==> src/rtl/ps2_key_receiver.sv <==
// PS/2 keyboard receiver: conditions the raw pins, deframes 11-bit frames and
// resolves E0/F0 prefixes into a make-code strobe plus release/error pulses.
module ps2_key_receiver #(
  parameter int FILTER_LEN     = 4,
  parameter int TIMEOUT_CYCLES = 50000
) (
  input  logic       iCLK,
  input  logic       iRST_n,
  input  logic       iPS2_CLK,
  input  logic       iPS2_DAT,
  output logic [7:0] oKEY_CODE,
  output logic       oKEY_EN,
  output logic       oKEY_EXT,
  output logic       oKEY_REL,
  output logic       oERR
);

  localparam int FW = (FILTER_LEN > 1) ? $clog2(FILTER_LEN) : 1;
  localparam int TW = $clog2(TIMEOUT_CYCLES + 1);

  typedef enum logic [1:0] {S_IDLE, S_DATA, S_PARITY, S_STOP} state_t;

  logic          r_clk_s1, r_clk_s2, r_dat_s1, r_dat_s2;
  logic          r_clk_flt, r_clk_flt_d;
  logic [FW-1:0] r_flt_cnt;
  logic [TW-1:0] r_to_cnt;
  state_t        r_state;
  logic [2:0]    r_bit_cnt;
  logic [7:0]    r_shift;
  logic          r_parity;
  logic          r_brk, r_ext;
  logic [7:0]    r_key_code;
  logic          r_key_en, r_key_ext, r_key_rel, r_err;

  logic          w_strobe, w_bit, w_timeout, w_frame_ok;

  // NOTE: every flop below uses non-blocking assignment so all of them sample
  // pre-edge values regardless of block ordering.
  always_ff @(posedge iCLK or negedge iRST_n) begin
    if (!iRST_n) begin
      r_clk_s1    <= 1'b1;
      r_clk_s2    <= 1'b1;
      r_dat_s1    <= 1'b1;
      r_dat_s2    <= 1'b1;
      r_clk_flt   <= 1'b1;
      r_clk_flt_d <= 1'b1;
      r_flt_cnt   <= '0;
    end else begin
      r_clk_s1    <= iPS2_CLK;
      r_clk_s2    <= r_clk_s1;
      r_dat_s1    <= iPS2_DAT;
      r_dat_s2    <= r_dat_s1;
      r_clk_flt_d <= r_clk_flt;
      // The filtered level flips only after FILTER_LEN samples in a row disagree.
      if (r_clk_s2 == r_clk_flt) begin
        r_flt_cnt <= '0;
      end else if (r_flt_cnt == FW'(FILTER_LEN - 1)) begin
        r_clk_flt <= r_clk_s2;
        r_flt_cnt <= '0;
      end else begin
        r_flt_cnt <= r_flt_cnt + 1'b1;
      end
    end
  end

  assign w_strobe   = r_clk_flt_d & ~r_clk_flt;
  assign w_bit      = r_dat_s2;
  assign w_timeout  = (r_state != S_IDLE) && !w_strobe && (r_to_cnt == TW'(TIMEOUT_CYCLES));
  assign w_frame_ok = w_bit && (^{r_shift, r_parity});

  always_ff @(posedge iCLK or negedge iRST_n) begin
    if (!iRST_n) begin
      r_to_cnt <= '0;
    end else if (w_strobe || w_timeout || r_state == S_IDLE) begin
      r_to_cnt <= '0;
    end else begin
      r_to_cnt <= r_to_cnt + 1'b1;
    end
  end

  always_ff @(posedge iCLK or negedge iRST_n) begin
    if (!iRST_n) begin
      r_state    <= S_IDLE;
      r_bit_cnt  <= '0;
      r_shift    <= '0;
      r_parity   <= 1'b0;
      r_brk      <= 1'b0;
      r_ext      <= 1'b0;
      r_key_code <= 8'h00;
      r_key_en   <= 1'b0;
      r_key_ext  <= 1'b0;
      r_key_rel  <= 1'b0;
      r_err      <= 1'b0;
    end else begin
      r_key_en  <= 1'b0;
      r_key_rel <= 1'b0;
      r_err     <= 1'b0;
      if (w_timeout) begin
        r_state <= S_IDLE;
        r_err   <= 1'b1;
        r_brk   <= 1'b0;
        r_ext   <= 1'b0;
      end else if (w_strobe) begin
        case (r_state)
          S_IDLE: if (!w_bit) begin
            r_state   <= S_DATA;
            r_bit_cnt <= '0;
            r_shift   <= '0;
          end
          S_DATA: begin
            r_shift   <= {w_bit, r_shift[7:1]};
            r_bit_cnt <= r_bit_cnt + 1'b1;
            if (r_bit_cnt == 3'd7) r_state <= S_PARITY;
          end
          S_PARITY: begin
            r_parity <= w_bit;
            r_state  <= S_STOP;
          end
          S_STOP: begin
            r_state <= S_IDLE;
            if (!w_frame_ok) begin
              r_err <= 1'b1;
            end else if (r_shift == 8'hE0) begin
              r_ext <= 1'b1;
            end else if (r_shift == 8'hF0) begin
              r_brk <= 1'b1;
            end else if (r_brk) begin
              r_key_rel <= 1'b1;
              r_brk     <= 1'b0;
              r_ext     <= 1'b0;
            end else begin
              r_key_code <= r_shift;
              r_key_ext  <= r_ext;
              r_key_en   <= 1'b1;
              r_ext      <= 1'b0;
            end
          end
          default: r_state <= S_IDLE;
        endcase
      end
    end
  end

  assign oKEY_CODE = r_key_code;
  assign oKEY_EN   = r_key_en;
  assign oKEY_EXT  = r_key_ext;
  assign oKEY_REL  = r_key_rel;
  assign oERR      = r_err;

endmodule

==> config.mk <==
export PLATFORM = ihp-sg13g2
export DESIGN_NAME = ps2_key_receiver
export DESIGN_NICKNAME = d
export VERILOG_FILES = /design/src/rtl/ps2_key_receiver.sv
export SDC_FILE = /design/constraint.sdc
export NUM_CORES = 1
export LEC_CHECK = 0
export BUFFER_PORTS_ARGS = -buffer_cell sg13g2_buf_2
export CAP_MARGIN = 25
export CORE_ASPECT_RATIO = 1.2
export CORE_UTILIZATION = 50
export DETAILED_ROUTE_END_ITERATION = 7
export HOLD_SLACK_MARGIN = 0.12
export PLACE_DENSITY_LB_ADDON = 0.05
export SKIP_CTS_REPAIR_TIMING = 1
export SLEW_MARGIN = 20
export SYNTH_ARGS = -nofsm -noshare
export SYNTH_HDL_FRONTEND = slang
export SYNTH_SLANG_ARGS = --single-unit
==> constraint.sdc <==
create_clock -name iCLK -period 1.55 [get_ports iCLK]
set_input_delay 0.0775 -clock iCLK [delete_from_list [all_inputs] [get_ports iCLK]]
set_output_delay 0.0775 -clock iCLK [all_outputs]
set_load 0.01 [all_outputs]
==> ihp-sg13g2_excerpts/config.mk <==
# Excerpt of ihp-sg13g2/config.mk
# The design's config.mk overrides what is set with ?=.
export DONT_USE_CELLS += \
sg13g2_lgcp_1 \
sg13g2_sighold \
sg13g2_slgcp_1 \
sg13g2_dfrbp_2
export IO_PLACER_V ?= Metal2
export IO_PLACER_H ?= Metal3
export CORE_MARGIN ?= 17.5
export PLACE_DENSITY ?= 0.65
export MIN_ROUTING_LAYER    ?= Metal2
export MAX_ROUTING_LAYER    ?= Metal5
==> ihp-sg13g2_excerpts/tech.lef <==
# Excerpt of ihp-sg13g2/lef/sg13g2_tech.lef
LAYER Metal2
  TYPE ROUTING ;
  DIRECTION VERTICAL ;
  PITCH 0.48 ;
  WIDTH 0.20 ;
END Metal2
LAYER Metal3
  TYPE ROUTING ;
  DIRECTION HORIZONTAL ;
  PITCH 0.42 ;
  WIDTH 0.20 ;
END Metal3
LAYER Metal4
  TYPE ROUTING ;
  DIRECTION VERTICAL ;
  PITCH 0.48 ;
  WIDTH 0.20 ;
END Metal4
LAYER Metal5
  TYPE ROUTING ;
  DIRECTION HORIZONTAL ;
  PITCH 0.42 ;
  WIDTH 0.20 ;
END Metal5
# Excerpt of ihp-sg13g2/lef/sg13g2_stdcell.lef
SITE CoreSite
  CLASS CORE ;
  SIZE 0.48 BY 3.78 ;
END CoreSite
==> ihp-sg13g2_excerpts/setRC.tcl <==
# Excerpt of ihp-sg13g2/setRC.tcl
# kohm/um and pF/um, for estimates until the routed wires are extracted.
set_layer_rc -layer Metal2 -resistance 2.53519E-03 -capacitance 1.69121E-04
set_layer_rc -layer Metal3 -resistance 1.54329E-03 -capacitance 1.82832E-04
set_layer_rc -layer Metal4 -resistance 6.31424E-04 -capacitance 1.66454E-04
set_layer_rc -layer Metal5 -resistance 6.84051E-04 -capacitance 8.57431E-05
set_wire_rc -signal -resistance 2.07259E-03 -capacitance 1.73072E-04
set_wire_rc -clock -resistance 2.48603E-03 -capacitance 1.44812E-04
==> ihp-sg13g2_excerpts/cells.lib <==
/* Excerpt of the cell library that the flow read, with its values unchanged. It holds, for a
   selection of cell families, the type with the most instances after synthesis (run 1). It also
   covers part of the worst setup path after layout (run 1). Delay tables are given for some arcs of
   that path. Of an arc's conditions, only those that set its delay on the path are kept. Other
   cells, attributes and tables are omitted. */
/* ihp-sg13g2/lib/sg13g2_stdcell_typ_1p20V_25C.lib */
library (sg13g2_stdcell_typ_1p20V_25C) {
  delay_model : table_lookup;
  capacitive_load_unit (1,pf);
  leakage_power_unit : "1pW";
  time_unit : "1ns";
  voltage_unit : "1V";
  nom_temperature : 25;
  nom_voltage : 1.2;
  operating_conditions (sg13g2_stdcell_typ_1p20V_25C) {
    process : 1;
    temperature : 25;
    voltage : 1.2;
  }
  lu_table_template (TIMING_DELAY_7x7ds1) {
    variable_1 : input_net_transition;
    variable_2 : total_output_net_capacitance;
  }
  cell (sg13g2_buf_2) {
    area : 9.072;
    pin (X) {
      direction : "output";
      function : "A";
      max_capacitance : 0.6;
      timing () {
        related_pin : "A";
        timing_sense : positive_unate;
        timing_type : combinational;
        cell_fall (TIMING_DELAY_7x7ds1) {
          index_1 ("0.0186, 0.0966, 0.174, 0.3294, 0.6408, 1.263, 2.5074");
          index_2 ("0.001, 0.0468, 0.078, 0.1296, 0.216, 0.36, 0.6");
          values ( \
            "0.0610477, 0.122568, 0.157706, 0.215185, 0.311077, 0.470558, 0.736255", \
            "0.0973287, 0.160149, 0.195372, 0.252816, 0.348678, 0.508213, 0.773823", \
            "0.121182, 0.185907, 0.221283, 0.278717, 0.374545, 0.533945, 0.799671", \
            "0.154834, 0.224317, 0.259635, 0.317004, 0.4127, 0.572011, 0.837483", \
            "0.200369, 0.278554, 0.314848, 0.371552, 0.466412, 0.625818, 0.890958", \
            "0.25536, 0.348347, 0.386094, 0.442896, 0.537948, 0.696205, 0.961124", \
            "0.323575, 0.436744, 0.478766, 0.539276, 0.635419, 0.794093, 1.05872" \
          );
        }
      }
    }
    pin (A) {
      direction : "input";
      capacitance : 0.00261926;
    }
  }
  cell (sg13g2_dfrbpq_1) {
    area : 48.9888;
    cell_leakage_power : 510.516;
    pin (Q) {
      direction : "output";
      function : "IQ";
      max_capacitance : 0.3;
    }
    pin (CLK) {
      direction : "input";
      capacitance : 0.00276968;
    }
    pin (D) {
      direction : "input";
      capacitance : 0.00141962;
    }
    pin (RESET_B) {
      direction : "input";
      capacitance : 0.00508666;
    }
    ff (IQ,IQN) {
      clear : "RESET_B'";
      clocked_on : "CLK";
      next_state : "D";
    }
  }
  cell (sg13g2_mux2_1) {
    area : 18.144;
    pin (X) {
      direction : "output";
      function : "(!S*A0)+(S*A1)";
      max_capacitance : 0.3;
      timing () {
        related_pin : "S";
        timing_sense : negative_unate;
        timing_type : combinational;
        when : "(A0 * !A1)";
        cell_rise (TIMING_DELAY_7x7ds1) {
          index_1 ("0.0186, 0.0966, 0.174, 0.3294, 0.6408, 1.263, 2.5074");
          index_2 ("0.001, 0.0234, 0.039, 0.0648, 0.108, 0.18, 0.3");
          values ( \
            "0.115562, 0.184804, 0.228487, 0.300162, 0.420002, 0.619189, 0.950864", \
            "0.148863, 0.218209, 0.261906, 0.333675, 0.453421, 0.652689, 0.984593", \
            "0.169573, 0.238893, 0.282511, 0.354227, 0.473924, 0.673092, 1.00505", \
            "0.198968, 0.268352, 0.312032, 0.383808, 0.503451, 0.702602, 1.03451", \
            "0.239616, 0.309238, 0.352924, 0.424786, 0.544443, 0.743686, 1.07545", \
            "0.291374, 0.361519, 0.405289, 0.477068, 0.596893, 0.796155, 1.12786", \
            "0.354329, 0.426147, 0.46997, 0.541779, 0.661602, 0.861093, 1.19323" \
          );
        }
      }
    }
    pin (A0) {
      direction : "input";
      capacitance : 0.00278055;
    }
    pin (A1) {
      direction : "input";
      capacitance : 0.00288461;
    }
    pin (S) {
      direction : "input";
      capacitance : 0.00505031;
    }
  }
  cell (sg13g2_nand2_1) {
    area : 7.2576;
    cell_leakage_power : 81.2456;
    pin (Y) {
      direction : "output";
      function : "!(A*B)";
      max_capacitance : 0.3;
    }
    pin (A) {
      direction : "input";
      capacitance : 0.00288593;
    }
    pin (B) {
      direction : "input";
      capacitance : 0.00297812;
    }
  }
  cell (sg13g2_nor2_1) {
    area : 7.2576;
    cell_leakage_power : 82.9235;
    pin (Y) {
      direction : "output";
      function : "!(A+B)";
      max_capacitance : 0.3;
    }
    pin (A) {
      direction : "input";
      capacitance : 0.00304068;
    }
    pin (B) {
      direction : "input";
      capacitance : 0.00291906;
    }
  }
  cell (sg13g2_xnor2_1) {
    area : 14.5152;
    cell_leakage_power : 194.767;
    pin (Y) {
      direction : "output";
      function : "!(A^B)";
      max_capacitance : 0.3;
      timing () {
        related_pin : "B";
        timing_sense : non_unate;
        timing_type : combinational;
        cell_rise (TIMING_DELAY_7x7ds1) {
          index_1 ("0.0186, 0.0966, 0.174, 0.3294, 0.6408, 1.263, 2.5074");
          index_2 ("0.001, 0.0234, 0.039, 0.0648, 0.108, 0.18, 0.3");
          values ( \
            "0.04714, 0.18021, 0.270233, 0.418857, 0.667403, 1.08137, 1.77114", \
            "0.0754391, 0.216223, 0.306536, 0.455278, 0.70431, 1.11826, 1.80917", \
            "0.0931871, 0.250497, 0.341779, 0.490536, 0.739384, 1.15429, 1.84316", \
            "0.117208, 0.310498, 0.410206, 0.56315, 0.812356, 1.22616, 1.91621", \
            "0.149833, 0.402467, 0.524303, 0.697577, 0.959387, 1.37655, 2.06584", \
            "0.191337, 0.52849, 0.685582, 0.903255, 1.20989, 1.66133, 2.36013", \
            "0.243792, 0.692733, 0.905899, 1.19166, 1.58563, 2.13011, 2.91259" \
          );
        }
      }
    }
    pin (A) {
      direction : "input";
      capacitance : 0.00562179;
    }
    pin (B) {
      direction : "input";
      capacitance : 0.00508831;
    }
  }
}
Word-level counts from Yosys, hierarchy flattened
Index checks and enable logic that the tools add are counted.
{"block": "totals", "register_bits": 52, "rom_bits": 0, "out_inout_bits": 12, "mem_count": 0, "latchBits": 0, "ramBits": 0, "word_cells": 105}
{"block": "op_classes", "n_mul": 0, "eq_ne": 14, "reduce_logical": 20, "magnitude_cmp": 0, "shift": 0, "n_mux": 42, "bitwise_logic": 7, "n_addsub": 3, "n_div": 0}
{"op": "$mux W1", "n": 30}
{"op": "$add A16 B1 Y16 const B", "n": 1}
{"op": "$eq A16 B16 Y1 const B", "n": 1}
{"op": "$eq A8 B8 Y1 const B", "n": 2}
{"op": "$mux W16", "n": 1}
{"op": "$pmux W8 S2", "n": 1}
{"op": "$mux W2", "n": 6}
{"op": "$reduce_and A4 Y1", "n": 3}
{"op": "$reduce_bool A2 Y1", "n": 5}
{"op": "$ne A3 B3 Y1 const B", "n": 3}
{"op": "$reduce_xor A9 Y1", "n": 1}
{"op": "$mux W8", "n": 1}
{"op": "$pmux W2 S4", "n": 1}
{"op": "$reduce_and A7 Y1", "n": 1}
{"op": "$eq A2 B2 Y1 const B", "n": 3}
{"op": "$not A1 Y1", "n": 6}
{"op": "$pmux W3 S2", "n": 1}
{"op": "$reduce_and A3 Y1", "n": 2}
{"op": "$ne A2 B2 Y1 const B", "n": 2}
{"op": "$add A3 B1 Y3 const B", "n": 1}
{"op": "$eq A3 B3 Y1 const B", "n": 1}
{"op": "$logic_and A1 B1 Y1", "n": 3}
{"op": "$mux W3", "n": 1}
{"op": "$add A2 B1 Y2 const B", "n": 1}
{"op": "7 further kinds", "n": 8}

Logic depth before layout (Yosys ltp)
Gate-level depths: netlist (run 1).
{"block": "logic_depth", "word_depth": 8, "mapped_depth": 7}

Worst setup path before layout (run 1)
No wires, ideal clock.
{"block": "synth_path", "path_kind": "register to register", "startpoint": "reg r_shift[2]", "endpoint": "reg r_key_code[0], in the netlist oKEY_CODE[0]", "required_ns": 1.432, "n_path_buf": 1, "synth_period_minus_slack_ns": 1.163, "path_stages_with_launch": 7, "arrival_ns": 1.045, "setup_slack_ns": 0.387, "setup_time_ns": 0.118, "cell_sequence": "dfrbpq_1 xnor2_1 xnor2_1 xnor2_1 mux2_1 buf_8 mux2_1"}
{"block": "synth_between", "elab_chain_cells": 3}
{"element": "start, declared", "line": "29", "text": "logic [7:0] r_shift;"}
{"element": "start signal, assigned", "line": "111", "text": "r_shift <= {w_bit, r_shift[7:1]};"}
{"element": "$eq A8 B8 Y1, or another cell as far along", "line": "125", "text": "end else if (r_shift == 8'hF0) begin"}
{"element": "$not A1 Y1 (no line) / $logic_and A1 B1 Y1 (equally long branches)"}
{"element": "$reduce_and A7 Y1 (no line) (*)"}
{"element": "end signal, assigned", "line": "132", "text": "r_key_code <= r_shift;"}
{"element": "end, declared", "line": "32", "text": "logic [7:0] r_key_code;"}
Every way passes the cells marked *; elsewhere a longest branch is shown, timed or not.
A chain may end at the register's enable or synchronous reset.

Worst setup path after layout (run 1)
{"block": "layout_path", "startpoint": "reg r_shift[5]", "endpoint": "reg r_key_code[3], in the netlist oKEY_CODE[3]"}
The elaborated chain is that of the path after synthesis.

The excerpt's cells in the synthesized netlist (run 1)
{"lib_cell": "dfrbpq_1", "n": 52, "area_um2": 2547.4}
{"lib_cell": "nand2_1", "n": 26, "area_um2": 188.7}
{"lib_cell": "nor2_1", "n": 24, "area_um2": 174.2}
{"lib_cell": "xnor2_1", "n": 21, "area_um2": 304.8}
{"lib_cell": "mux2_1", "n": 14, "area_um2": 254.0}
{"lib_cell": "buf_2", "n": 1, "area_um2": 9.1}
{"lib_cell": "other types (21)", "n": 90, "area_um2": 876.3}
{"lib_cell": "total", "n": 228, "area_um2": 4354.5}

Slew, load and delay along the final worst setup path (run 1)
Loads are pin plus wire capacitance. Wire resistance can move a delay away from a plain table lookup.
{"block": "layout_path_start", "path_kind": "register to register", "launch_clock_arrival_ns": 0.2267}
{"lib_cell": "dfrbpq_1", "arc": "CLK to Q", "edges": "rise to rise", "wire_delay_in_ns": 0.0000, "input_transition_ns": 0.0490, "load_cap_pF": 0.0227, "arc_delay_ns": 0.2343}
{"lib_cell": "xnor2_1", "arc": "B to Y", "edges": "rise to rise", "wire_delay_in_ns": 0.0002, "input_transition_ns": 0.0989, "load_cap_pF": 0.0119, "arc_delay_ns": 0.1445}
{"lib_cell": "xnor2_1", "arc": "B to Y", "edges": "rise to fall", "wire_delay_in_ns": 0.0001, "input_transition_ns": 0.1305, "load_cap_pF": 0.0197, "arc_delay_ns": 0.1682}
{"lib_cell": "or4_1", "arc": "B to X", "edges": "fall to fall", "wire_delay_in_ns": 0.0001, "input_transition_ns": 0.1363, "load_cap_pF": 0.0033, "arc_delay_ns": 0.2269}
{"lib_cell": "mux2_1", "arc": "A0 to X", "edges": "fall to fall", "wire_delay_in_ns": 0.0000, "input_transition_ns": 0.0429, "load_cap_pF": 0.0207, "arc_delay_ns": 0.1727}
{"lib_cell": "buf_2", "arc": "A to X", "edges": "fall to fall", "wire_delay_in_ns": 0.0001, "input_transition_ns": 0.0887, "load_cap_pF": 0.0381, "arc_delay_ns": 0.1441}
{"lib_cell": "mux2_1", "arc": "S to X", "edges": "fall to rise", "wire_delay_in_ns": 0.0003, "input_transition_ns": 0.0712, "load_cap_pF": 0.0043, "arc_delay_ns": 0.1482}
{"block": "layout_capture", "arrival_ns": 1.4666, "required_ns": 1.6587, "setup_slack_ns": 0.1921}

==> results of run 1 <==
==> per-layer routing <==
metal | GRT usage | vias to the layer above | routed length (um)
Metal5 | 0 | - | 0
Metal3 | 0.0723 | 29 | 2280
Metal1 | - | 888 | -
Metal4 | 0 | 0 | 185
Metal2 | 0.148 | 698 | 3480
==> layout by cell type, fill, tap and decap left out, drive strengths merged <==
cell type | netlist | final
a221oi | 3 | 3
nand3b | 4 | 4
dfrbpq | 52 | 52
xor2 | 5 | 5
nand3 | 8 | 8
mux2 | 14 | 14
nand2 | 26 | 26
or4 | 2 | 2
and2 | 1 | 1
buf | 8 | 44
nand2b | 4 | 4
dlygate4sd3 | 0 | 3
nand4 | 1 | 1
o21ai | 12 | 12
nor2 | 24 | 24
nor3 | 6 | 6
xnor2 | 21 | 21
a21oi | 5 | 5
a22oi | 1 | 1
and3 | 1 | 1
nor4 | 6 | 6
a21o | 1 | 1
nor2b | 1 | 1
inv | 14 | 18
and4 | 3 | 3
or2 | 5 | 5
==> area by class of cell <==
cell class	instances	share of cell area
flip-flops and latches	52	0.535
multi-input cells	154	0.347
repair buffers	38	0.0697
clock buffers	9	0.0274
inverters	14	0.0160
clock inverters	4	0.00457
==> per-stage QoR <==
stage	worst slack [ps]	hold WS (ps)	cells
2_1_floorplan	387	128	228
6_report	192	198	271
5_1_grt	90.5	206	271
3_5_place_dp	201	187	255
4_1_cts	184	-59.0	268
3_3_place_gp	252	184	255
==> registers in the layout (all words and copies together), names as in the netlist, 2 cells and up <==
| signal | cells |
|---|---|
| oKEY_CODE | 8 |
| r_bit_cnt | 3 |
| r_flt_cnt | 2 |
| r_shift | 8 |
| r_state | 2 |
| r_to_cnt | 16 |
==> worst paths after layout <==
path	startpoint	to	slack (ps)	cells past startpoint
hold / removal	r_dat_s1	r_dat_s2	200	0
setup / recovery	r_shift[5]	oKEY_CODE[3]	190	6
hold reg to reg	r_dat_s1	r_dat_s2	200	0
min in group asynchronous	iRST_n	r_to_cnt[6]	440	2
max in group asynchronous	iRST_n	oKEY_REL	580	4
setup reg to reg	r_shift[5]	oKEY_CODE[3]	190	6
==> power by group through the flow <==
stage	Combinational (uW)	Clock, uW	Sequential, uW
after global placement	885	0	2400
after detailed placement	916	0	2420
final	917	496	2390
after floorplan	687	0	2370
after CTS	919	517	2390
after global routing	1020	560	2420
==> kinds of logic after synthesis <==
family / count (synthesis) / synth area share
and+or+nand+nor: 92 / 0.184
DFF: 52 / 0.585
buffers and inverters: 22 / 0.0350
muxes: 14 / 0.0583
AOI/OAI and AO/OA: 22 / 0.0508
xor gates and xnor gates: 26 / 0.0867
==> flow_metrics.env, run 1 <==
export IMPL_status="finished, final reports clean"
export IMPL_cts_tree="built"
export IMPL_num_antenna_cells=0
export IMPL_synth_area_per_cell_um2=19.1
export IMPL_cp_start_kind="register"
export IMPL_vias_per_cell=5.96
export IMPL_swShare=0.251
export IMPL_path_cells="xnor2_1 > xnor2_1 > or4_1 > mux2_1 > buf_2 > mux2_1"
export IMPL_start_util=0.524
export IMPL_setup_viol=0
export IMPL_period_minus_slack_ps=1360
export IMPL_finClkSkew_ps=6.12
export IMPL_gp_congestion=0.438
export IMPL_grt_max_degree=9
export IMPL_fp_dieW_um=120
export IMPL_final_area_mm2=0.00476
export IMPL_finalCritPeriodShare=0.876
export IMPL_grt_pass1_vias=1641
export IMPL_path_buf_inv=1
export IMPL_cts_buffers=9
export IMPL_dr_pass1_iters=4
export IMPL_synth_area_leader_cell="dfrbpq_1"
export IMPL_clock_latency_ps=230
export IMPL_ant_nets=0
export IMPL_synth_warnings=1
export IMPL_combPwrFrac=0.241
export IMPL_grt_pass1_wl_mm=10.0
export IMPL_drt_total_wl_mm=5.95
export IMPL_final_nets=273
export IMPL_slew_viol_final=0
export IMPL_io_pins=16
export IMPL_netlist_instances=228
export IMPL_cp_end_kind="register"
export IMPL_drcViolationCount=0
export IMPL_synth_commonest_cells="dfrbpq_1, nand2_1, nor2_1, xnor2_1"
export IMPL_final_layout_size_suffix_gt1_frac=0.0923
export IMPL_numPortBuffers=15
export IMPL_fmax_ghz=0.736
export IMPL_rows=26
export IMPL_taps=0
export IMPL_die_h_um=137
export IMPL_cap_violations=0
export IMPL_min_path_type="reg2reg"
export IMPL_place_area_mm2=0.00456
export IMPL_power_leakage_uw=0.244
export IMPL_syn_nets=232
export IMPL_fill_cells=438
export IMPL_rsz0062_at_grt="no"
export IMPL_grt_ovfl_total=0
export IMPL_syn_to_final_growth_pct=9.38
export IMPL_synth_top_cell_area_share=0.585
export IMPL_ys_seq_elements=52
export IMPL_drtIter0Drc=100
export IMPL_max_stage_delay_ps=230
export IMPL_drv_fanout=0
export IMPL_fin_util=0.574
export IMPL_relSlewSlack=0.869
export IMPL_critPathMaxFanout=7
export IMPL_synth_cell_types=27
export IMPL_h_tree_depth=3
export IMPL_grt_usage=0.0533
export IMPL_ys_seq_area_frac=0.585
export IMPL_cts_buffer_depth=2
export IMPL_avgRoutedWirePerCell_um=22.0
export IMPL_via_count=1615
export IMPL_multiInputGateArea_mm2=0.00165
export IMPL_intPower_uw=2850
export IMPL_timing_setup_tns_ps=0
export IMPL_synth_area_mm2=0.00435
export IMPL_worst_pin_slew_ps=327
export IMPL_p_sw_uw=953
export IMPL_clkPwrFrac=0.131
export IMPL_crit_family="multiplexers"
export IMPL_ir_drop_v=0.00633
export IMPL_cts_sinks=52
export IMPL_clkTransAtPathRegs_ps=50
export IMPL_p_per_area_mw_per_mm2=798
export IMPL_core_mm2=0.00830
export IMPL_critPathArrivalTime_ps=1470
export IMPL_hold_viol_final=0
export IMPL_antenna_found_initial=0
export IMPL_synth_area_leaders="dfrbpq_1, xnor2_1, mux2_1"
export IMPL_path_class="reg2reg"
export IMPL_synthFlopType="dfrbpq_1"
export IMPL_required_ps=1660
export IMPL_regArea_mm2=0.00255
export IMPL_synth_most_common_cell="dfrbpq_1"
export IMPL_root_buffer="buf_4"
export IMPL_slowest_stage="dfrbpq_1"
export IMPL_finalPower_uw=3800
export IMPL_seqPwrFrac=0.628
export IMPL_dp_hpwl_mm=4.59
export IMPL_die_area_mm2=0.0165
(Power assumes the default switching activity.)
==> inputs of run 2 (changes only) <==
--- a/config.mk
+++ b/config.mk
@@ -8,10 +8,10 @@
 export BUFFER_PORTS_ARGS = -buffer_cell sg13g2_buf_2
 export CAP_MARGIN = 25
 export CORE_ASPECT_RATIO = 1.2
-export CORE_UTILIZATION = 50
+export CORE_UTILIZATION = 25
 export DETAILED_ROUTE_END_ITERATION = 7
 export HOLD_SLACK_MARGIN = 0.12
-export PLACE_DENSITY_LB_ADDON = 0.05
+export PLACE_DENSITY = 0.51
 export SKIP_CTS_REPAIR_TIMING = 1
 export SLEW_MARGIN = 20
 export SYNTH_ARGS = -nofsm -noshare
==> run 2 against run 1 <==
  * Clock skew shrank 3.6 ps
  * Final area rose by 2.1%
  * Utilization decreased by 28 points
  * Critical path type unchanged
  * Largest cell class unchanged
==> flow_metrics.env, run 2 (synthesized netlist as in run 1, its figures left out) <==
export IMPL_hold_viol_final=0
export IMPL_period_minus_slack_ps=1320
export IMPL_cp_end_kind="register"
export IMPL_fin_util=0.290
export IMPL_syn_to_final_growth_pct=11.7
export IMPL_finClkSkew_ps=2.54
export IMPL_slew_viol_final=0
export IMPL_rrSetupSlack_ps=230
export IMPL_die_area_mm2=0.0279
export IMPL_critPathMaxFanout=7
export IMPL_min_path_type="reg2reg"
export IMPL_hold_slack_ps=192
export IMPL_finalCritPeriodShare=0.848
export IMPL_grt_usage=0.0315
export IMPL_layout_commonest_cell="dfrbpq_1"
export IMPL_dp_hpwl_mm=4.43
export IMPL_drv_fanout=0
export IMPL_start_util=0.259
export IMPL_drcViolationCount=0
export IMPL_final_layout_size_suffix_gt1_frac=0.0916
export IMPL_setup_viol=0
export IMPL_layout_common_cells="dfrbpq_1, nand2_1, nor2_1"
export IMPL_grt_pass1_wl_mm=9.81
export IMPL_multiInputGateArea_mm2=0.00165
export IMPL_relSlewSlack=0.914
export IMPL_drt_total_wl_mm=5.93
export IMPL_cap_violations=0
export IMPL_slowest_stage="dfrbpq_1"
export IMPL_critPathLaunch="r_shift[5]"
export IMPL_worstReg2RegEnd="oKEY_CODE[0]"
export IMPL_min_path_cells=0
export IMPL_via_count=1613
export IMPL_antenna_found_initial=0
export IMPL_dr_wl_metal4_um=21
export IMPL_cts_sinks=52
export IMPL_largest_reg_flops=16
export IMPL_wirelength_metal2_mm=3.33
export IMPL_path_class="reg2reg"
export IMPL_ant_nets=0
export IMPL_path_cells="xnor2_1 > xnor2_1 > or4_1 > mux2_1 > buf_4 > mux2_1"
export IMPL_taps=0
export IMPL_worst_pin_slew_ps=216
export IMPL_io_pins=16
export IMPL_fill_cells=1136
export IMPL_p_per_area_mw_per_mm2=834
export IMPL_ir_drop_v=0.00697
export IMPL_largest_register="r_to_cnt"
export IMPL_grt_max_degree=9
export IMPL_h_tree_depth=3
export IMPL_root_buffer="buf_8"
export IMPL_r2r_start="r_shift[5]"
export IMPL_max_stage_delay_ps=230
export IMPL_vias_per_cell=5.91
export IMPL_final_nets=275
export IMPL_cts_tree="built"
export IMPL_critPathArrivalTime_ps=1370
export IMPL_setup_worst_path_end="oKEY_CODE[0]"
export IMPL_grt_ovfl_total=0
export IMPL_regArea_mm2=0.00255
export IMPL_rsz0062_at_grt="no"
export IMPL_place_area_mm2=0.00458
export IMPL_required_ps=1610
export IMPL_numPortBuffers=15
export IMPL_die_h_um=180
export IMPL_clkTransAtPathRegs_ps=30
export IMPL_final_area_mm2=0.00486
export IMPL_dr_pass1_iters=4
export IMPL_rows=37
export IMPL_core_mm2=0.0168
export IMPL_power_leakage_uw=0.762
export IMPL_metal3_length_mm=2.58
export IMPL_grt_pass1_vias=1673
export IMPL_fmax_ghz=0.760
export IMPL_num_antenna_cells=0
export IMPL_cts_buffer_depth=2
export IMPL_timing_setup_tns_ps=0
export IMPL_r2r_cells=6
export IMPL_avgRoutedWirePerCell_um=21.7
export IMPL_cp_start_kind="register"
export IMPL_finalPower_uw=4060
export IMPL_drtIter0Drc=86
export IMPL_clock_latency_ps=170
export IMPL_status="finished, final reports clean"
export IMPL_fp_dieW_um=155
export IMPL_gp_congestion=0.448
export IMPL_cts_buffers=9
## run 2: cell count changes in the layout (fill, tap and decap cells not counted), sizes merged
cell / delta
buf: +2
## run 2: worst min-delay path by stage
stage	start	endpoint	slack, ps
finish	r_dat_s1	r_dat_s2	190
global route	r_clk_s1	r_clk_s2	200
CTS	iPS2_DAT	r_dat_s1	-3
detailed placement	r_dat_s1	r_dat_s2	180
global placement	r_dat_s1	r_dat_s2	180
floorplan	iPS2_CLK	r_clk_s1	130
## run 2: routing by layer
| metal | part of all wire | track usage | vias up |
|---|---|---|---|
| Metal1 | - | - | 894 |
| Metal2 | 0.56 | 0.0768 | 710 |
| Metal3 | 0.44 | 0.0520 | 9 |
| Metal4 | 0.0035 | 0 | 0 |
| Metal5 | 0 | 0 | - |
## run 2: cell type report
type	count	share of cell area
repair buffers	40	0.0724
inverters	14	0.0157
clock buffers	9	0.0436
multi-input cells	154	0.340
flip-flops and latches	52	0.524
clock inverters	4	0.00448
## run 2: where the power goes
group	switching, uW	internal, uW
combinational	489	432
sequential	173	2210
clock	319	435
## run 2: critical path: cells and delay by family, from the launching register on
kind / cells / cell delay (ps)
xor+xnor: 2 / 320
mux: 2 / 300
flops: 1 / 230
simple gates: 1 / 230
buf+inv: 1 / 120
## run 2: through the flow
stage | setup slack (ps) | instances
global placement | 262 | 257
finish | 235 | 273
global route | 163 | 273
floorplan | 387 | 228
detailed placement | 239 | 257
CTS | 230 | 270
==> inputs of run 3 (changes only) <==
--- a/config.mk
+++ b/config.mk
@@ -5,13 +5,14 @@
 export SDC_FILE = /design/constraint.sdc
 export NUM_CORES = 1
 export LEC_CHECK = 0
+export ABC_AREA = 1
 export BUFFER_PORTS_ARGS = -buffer_cell sg13g2_buf_2
 export CAP_MARGIN = 25
 export CORE_ASPECT_RATIO = 1.2
 export CORE_UTILIZATION = 25
 export DETAILED_ROUTE_END_ITERATION = 7
 export HOLD_SLACK_MARGIN = 0.12
-export PLACE_DENSITY = 0.51
+export PLACE_DENSITY = 0.53
 export SKIP_CTS_REPAIR_TIMING = 1
 export SLEW_MARGIN = 20
 export SYNTH_ARGS = -nofsm -noshare
==> constraint.sdc (replaced) <==
create_clock -name iCLK -period 1.2 [get_ports iCLK]
set_input_delay 0.06 -clock iCLK [delete_from_list [all_inputs] [get_ports iCLK]]
set_output_delay 0.06 -clock iCLK [all_outputs]
set_load 0.01 [all_outputs]
==> run 3 against run 2 <==
  * Register-to-register slack lost 300 ps
  * Global-route usage up 0.26 points
  * Largest cell class unchanged
  * First-iteration DRC count is 27% lower
  * Highest routed layer unchanged
  * The flow now finishes with violations (setup timing)
  * Wire length grew 8.6%
  * Sequential power up 24%
  * Die area shrank 2.6%
  * Combinational power increased by 30%
  * Sequential share of layout area down 4.7 points
  * Final area increased by 10%
  * Worst hold slack worse by 6.3 ps
  * Largest power group unchanged
  * Utilization up 3.5 points
==> flow_metrics.env, run 3 <==
export IMPL_final_nets=356
export IMPL_synth_area_mm2=0.00421
export IMPL_fp_dieW_um=153
export IMPL_synth_compound_area_frac=0.0465
export IMPL_timing_setup_tns_ps=-590
export IMPL_layout_commonest_cell="buf_1"
export IMPL_dp_cells=330
export IMPL_synthFlopType="dfrbpq_1"
export IMPL_syn_to_final_growth_pct=27.4
export IMPL_rrSetupSlack_ps=-70
export IMPL_die_h_um=177
export IMPL_via_count=1829
export IMPL_critPathArrivalTime_ps=1330
export IMPL_ant_nets=0
export IMPL_required_ps=1260
export IMPL_cap_violations=0
export IMPL_vias_per_cell=5.17
export IMPL_ys_seq_elements=52
export IMPL_stdcell_count=354
export IMPL_die_area_mm2=0.0272
export IMPL_cts_sinks=52
export IMPL_num_antenna_cells=0
export IMPL_grt_ovfl_total=0
export IMPL_p_per_area_mw_per_mm2=958
export IMPL_synth_cell_types=25
export IMPL_r2r_start="r_shift[6]"
export IMPL_synth_commonest_cells="dfrbpq_1, nand2_1, inv_1, nor2_1, nand3_1"
export IMPL_synth_xor_area_frac=0.0276
export IMPL_cp_end_kind="register"
export IMPL_worstReg2RegEnd="oKEY_CODE[3]"
export IMPL_syn_nets=257
export IMPL_period_minus_slack_ps=1270
export IMPL_cts_buffer_depth=2
export IMPL_drcViolationCount=0
export IMPL_rows=37
export IMPL_synth_most_common_cell="dfrbpq_1"
export IMPL_setup_slack_ps=-70.0
export IMPL_hold_viol_final=0
export IMPL_io_pins=16
export IMPL_ir_drop_v=0.0115
export IMPL_largest_register="r_to_cnt"
export IMPL_numPortBuffers=15
export IMPL_status="complete, but fails checks"
export IMPL_metal3_length_mm=2.78
export IMPL_drt_total_wl_mm=6.44
export IMPL_fin_util=0.325
export IMPL_synth_warnings=1
export IMPL_cts_tree="built"
export IMPL_drv_fanout=0
export IMPL_clkTransAtPathRegs_ps=30
export IMPL_layout_common_cells="buf_1, dfrbpq_1, inv_1"
export IMPL_clock_latency_ps=170
export IMPL_path_class="reg2reg"
export IMPL_wirelength_metal2_mm=3.60
export IMPL_violations="setup timing"
export IMPL_setup_viol=10
export IMPL_synth_area_leaders="dfrbpq_1, nand2_1, nor2_1"
export IMPL_drtIter0Drc=63
export IMPL_root_buffer="buf_8"
export IMPL_grt_usage=0.0342
export IMPL_grt_max_degree=9
export IMPL_synth_area_per_cell_um2=16.6
export IMPL_grt_pass1_wl_mm=10.6
export IMPL_r2r_cells=12
export IMPL_power_leakage_uw=0.716
export IMPL_dp_hpwl_mm=4.91
export IMPL_avgRoutedWirePerCell_um=18.2
export IMPL_antenna_found_initial=0
export IMPL_cp_start_kind="register"
export IMPL_taps=0
export IMPL_synth_top_cell_area_share=0.605
export IMPL_grt_pass1_vias=1890
export IMPL_critPathMaxFanout=7
export IMPL_min_path_type="in2async"
export IMPL_cts_buffers=9
export IMPL_synth_area_leader_cell="dfrbpq_1"
export IMPL_finClkSkew_ps=3.19
export IMPL_relSlewSlack=0.906
export IMPL_finalCritPeriodShare=1.06
export IMPL_start_util=0.255
export IMPL_rsz0062_at_grt="yes"
export IMPL_dr_wl_metal4_um=57
export IMPL_synthSimpleGateAreaFrac=0.264
export IMPL_ys_seq_area_frac=0.605
export IMPL_fmax_ghz=0.787
export IMPL_fill_cells=1127
export IMPL_synth_area_mux_share=0
export IMPL_slew_viol_final=0
export IMPL_worst_pin_slew_ps=235
export IMPL_netlist_instances=253
export IMPL_hold_slack_ps=186
export IMPL_dr_pass1_iters=4
export IMPL_largest_reg_flops=16
export IMPL_core_mm2=0.0165
export IMPL_final_layout_size_suffix_gt1_frac=0.277
export IMPL_h_tree_depth=3
export IMPL_gp_congestion=0.457
export IMPL_synth_comb_area_leader="simple AND/OR/NAND/NOR gates"
-- run 3: cell count changes after synthesis, moves of 5 or more --
cell     previous run  this run
buf_1               6         0
nand3_1             8        17
nand2_1            26        42
mux2_1             14         0
or2_1               5         0
inv_1              14        41
xnor2_1            21         6
nor4_1              6         1
nor3_1              6        15
nor2_1             24        31
-- run 3: worst max path at each step --
| stage | from | to | slack [ps] | cells after the start |
|---|---|---|---|---|
| global route | r_shift[6] | oKEY_CODE[3] | -160 | 12 |
| detailed placement | r_bit_cnt[0] | oKEY_CODE[2] | -40 | 10 |
| floorplan | r_to_cnt[0] | r_to_cnt[15] | -20 | 9 |
| finish | r_shift[6] | oKEY_CODE[3] | -70 | 12 |
| CTS | r_shift[6] | oKEY_CODE[2] | -50 | 11 |
| global placement | r_bit_cnt[1] | oKEY_CODE[3] | -8 | 10 |
-- run 3: worst max-delay path, stage by stage (launching register included) --
cell      delay, ps
dfrbpq_2        190
xnor2_1         100
xnor2_1         110
xnor2_1         140
nand2_2          50
nand2_2          50
nor2_2           60
nand3_1         110
inv_2            80
nand2_2          90
buf_8           110
nand2_2          30
nand2_1          40
-- run 3: cell families (layout without fill, tap and decap cells) --
| kind of cell | count (synthesis) | count (layout) |
|---|---|---|
| compound gates | 21 | 21 |
| xor+xnor | 8 | 8 |
| buf+inv | 43 | 144 |
| flops | 52 | 52 |
| simple gates | 129 | 129 |
-- run 3: per-stage QoR --
step | power (uW) | setup slack, ps | area, um2
6_report | 5140 | -70.0 | 5370
4_1_cts | 5020 | -49.2 | 5050
3_5_place_dp | 4030 | -35.4 | 4810
5_1_grt | 5430 | -156 | 5370
2_1_floorplan | 3560 | -18.2 | 4210
3_3_place_gp | 4010 | -7.74 | 4810
-- run 3: final cells by class --
cell class,count,area (um2),area share
clock buffers,9,212,0.0396
clock inverters,4,21.8,0.00406
inverters,42,252,0.0470
multi-input cells,158,1550,0.290
flip-flops and latches,52,2560,0.477
repair buffers,89,766,0.143
-- run 3: where the power goes --
| group | switching, uW | internal [uW] |
|---|---|---|
| Combinational | 671 | 532 |
| Clock | 419 | 562 |
| Sequential | 128 | 2830 |
-- run 3: routing by layer --
metal | share of wire | global-route usage
Metal2 | 0.56 | 0.0850
Metal3 | 0.43 | 0.0552
Metal4 | 0.0089 | 0
Metal5 | 0 | 0
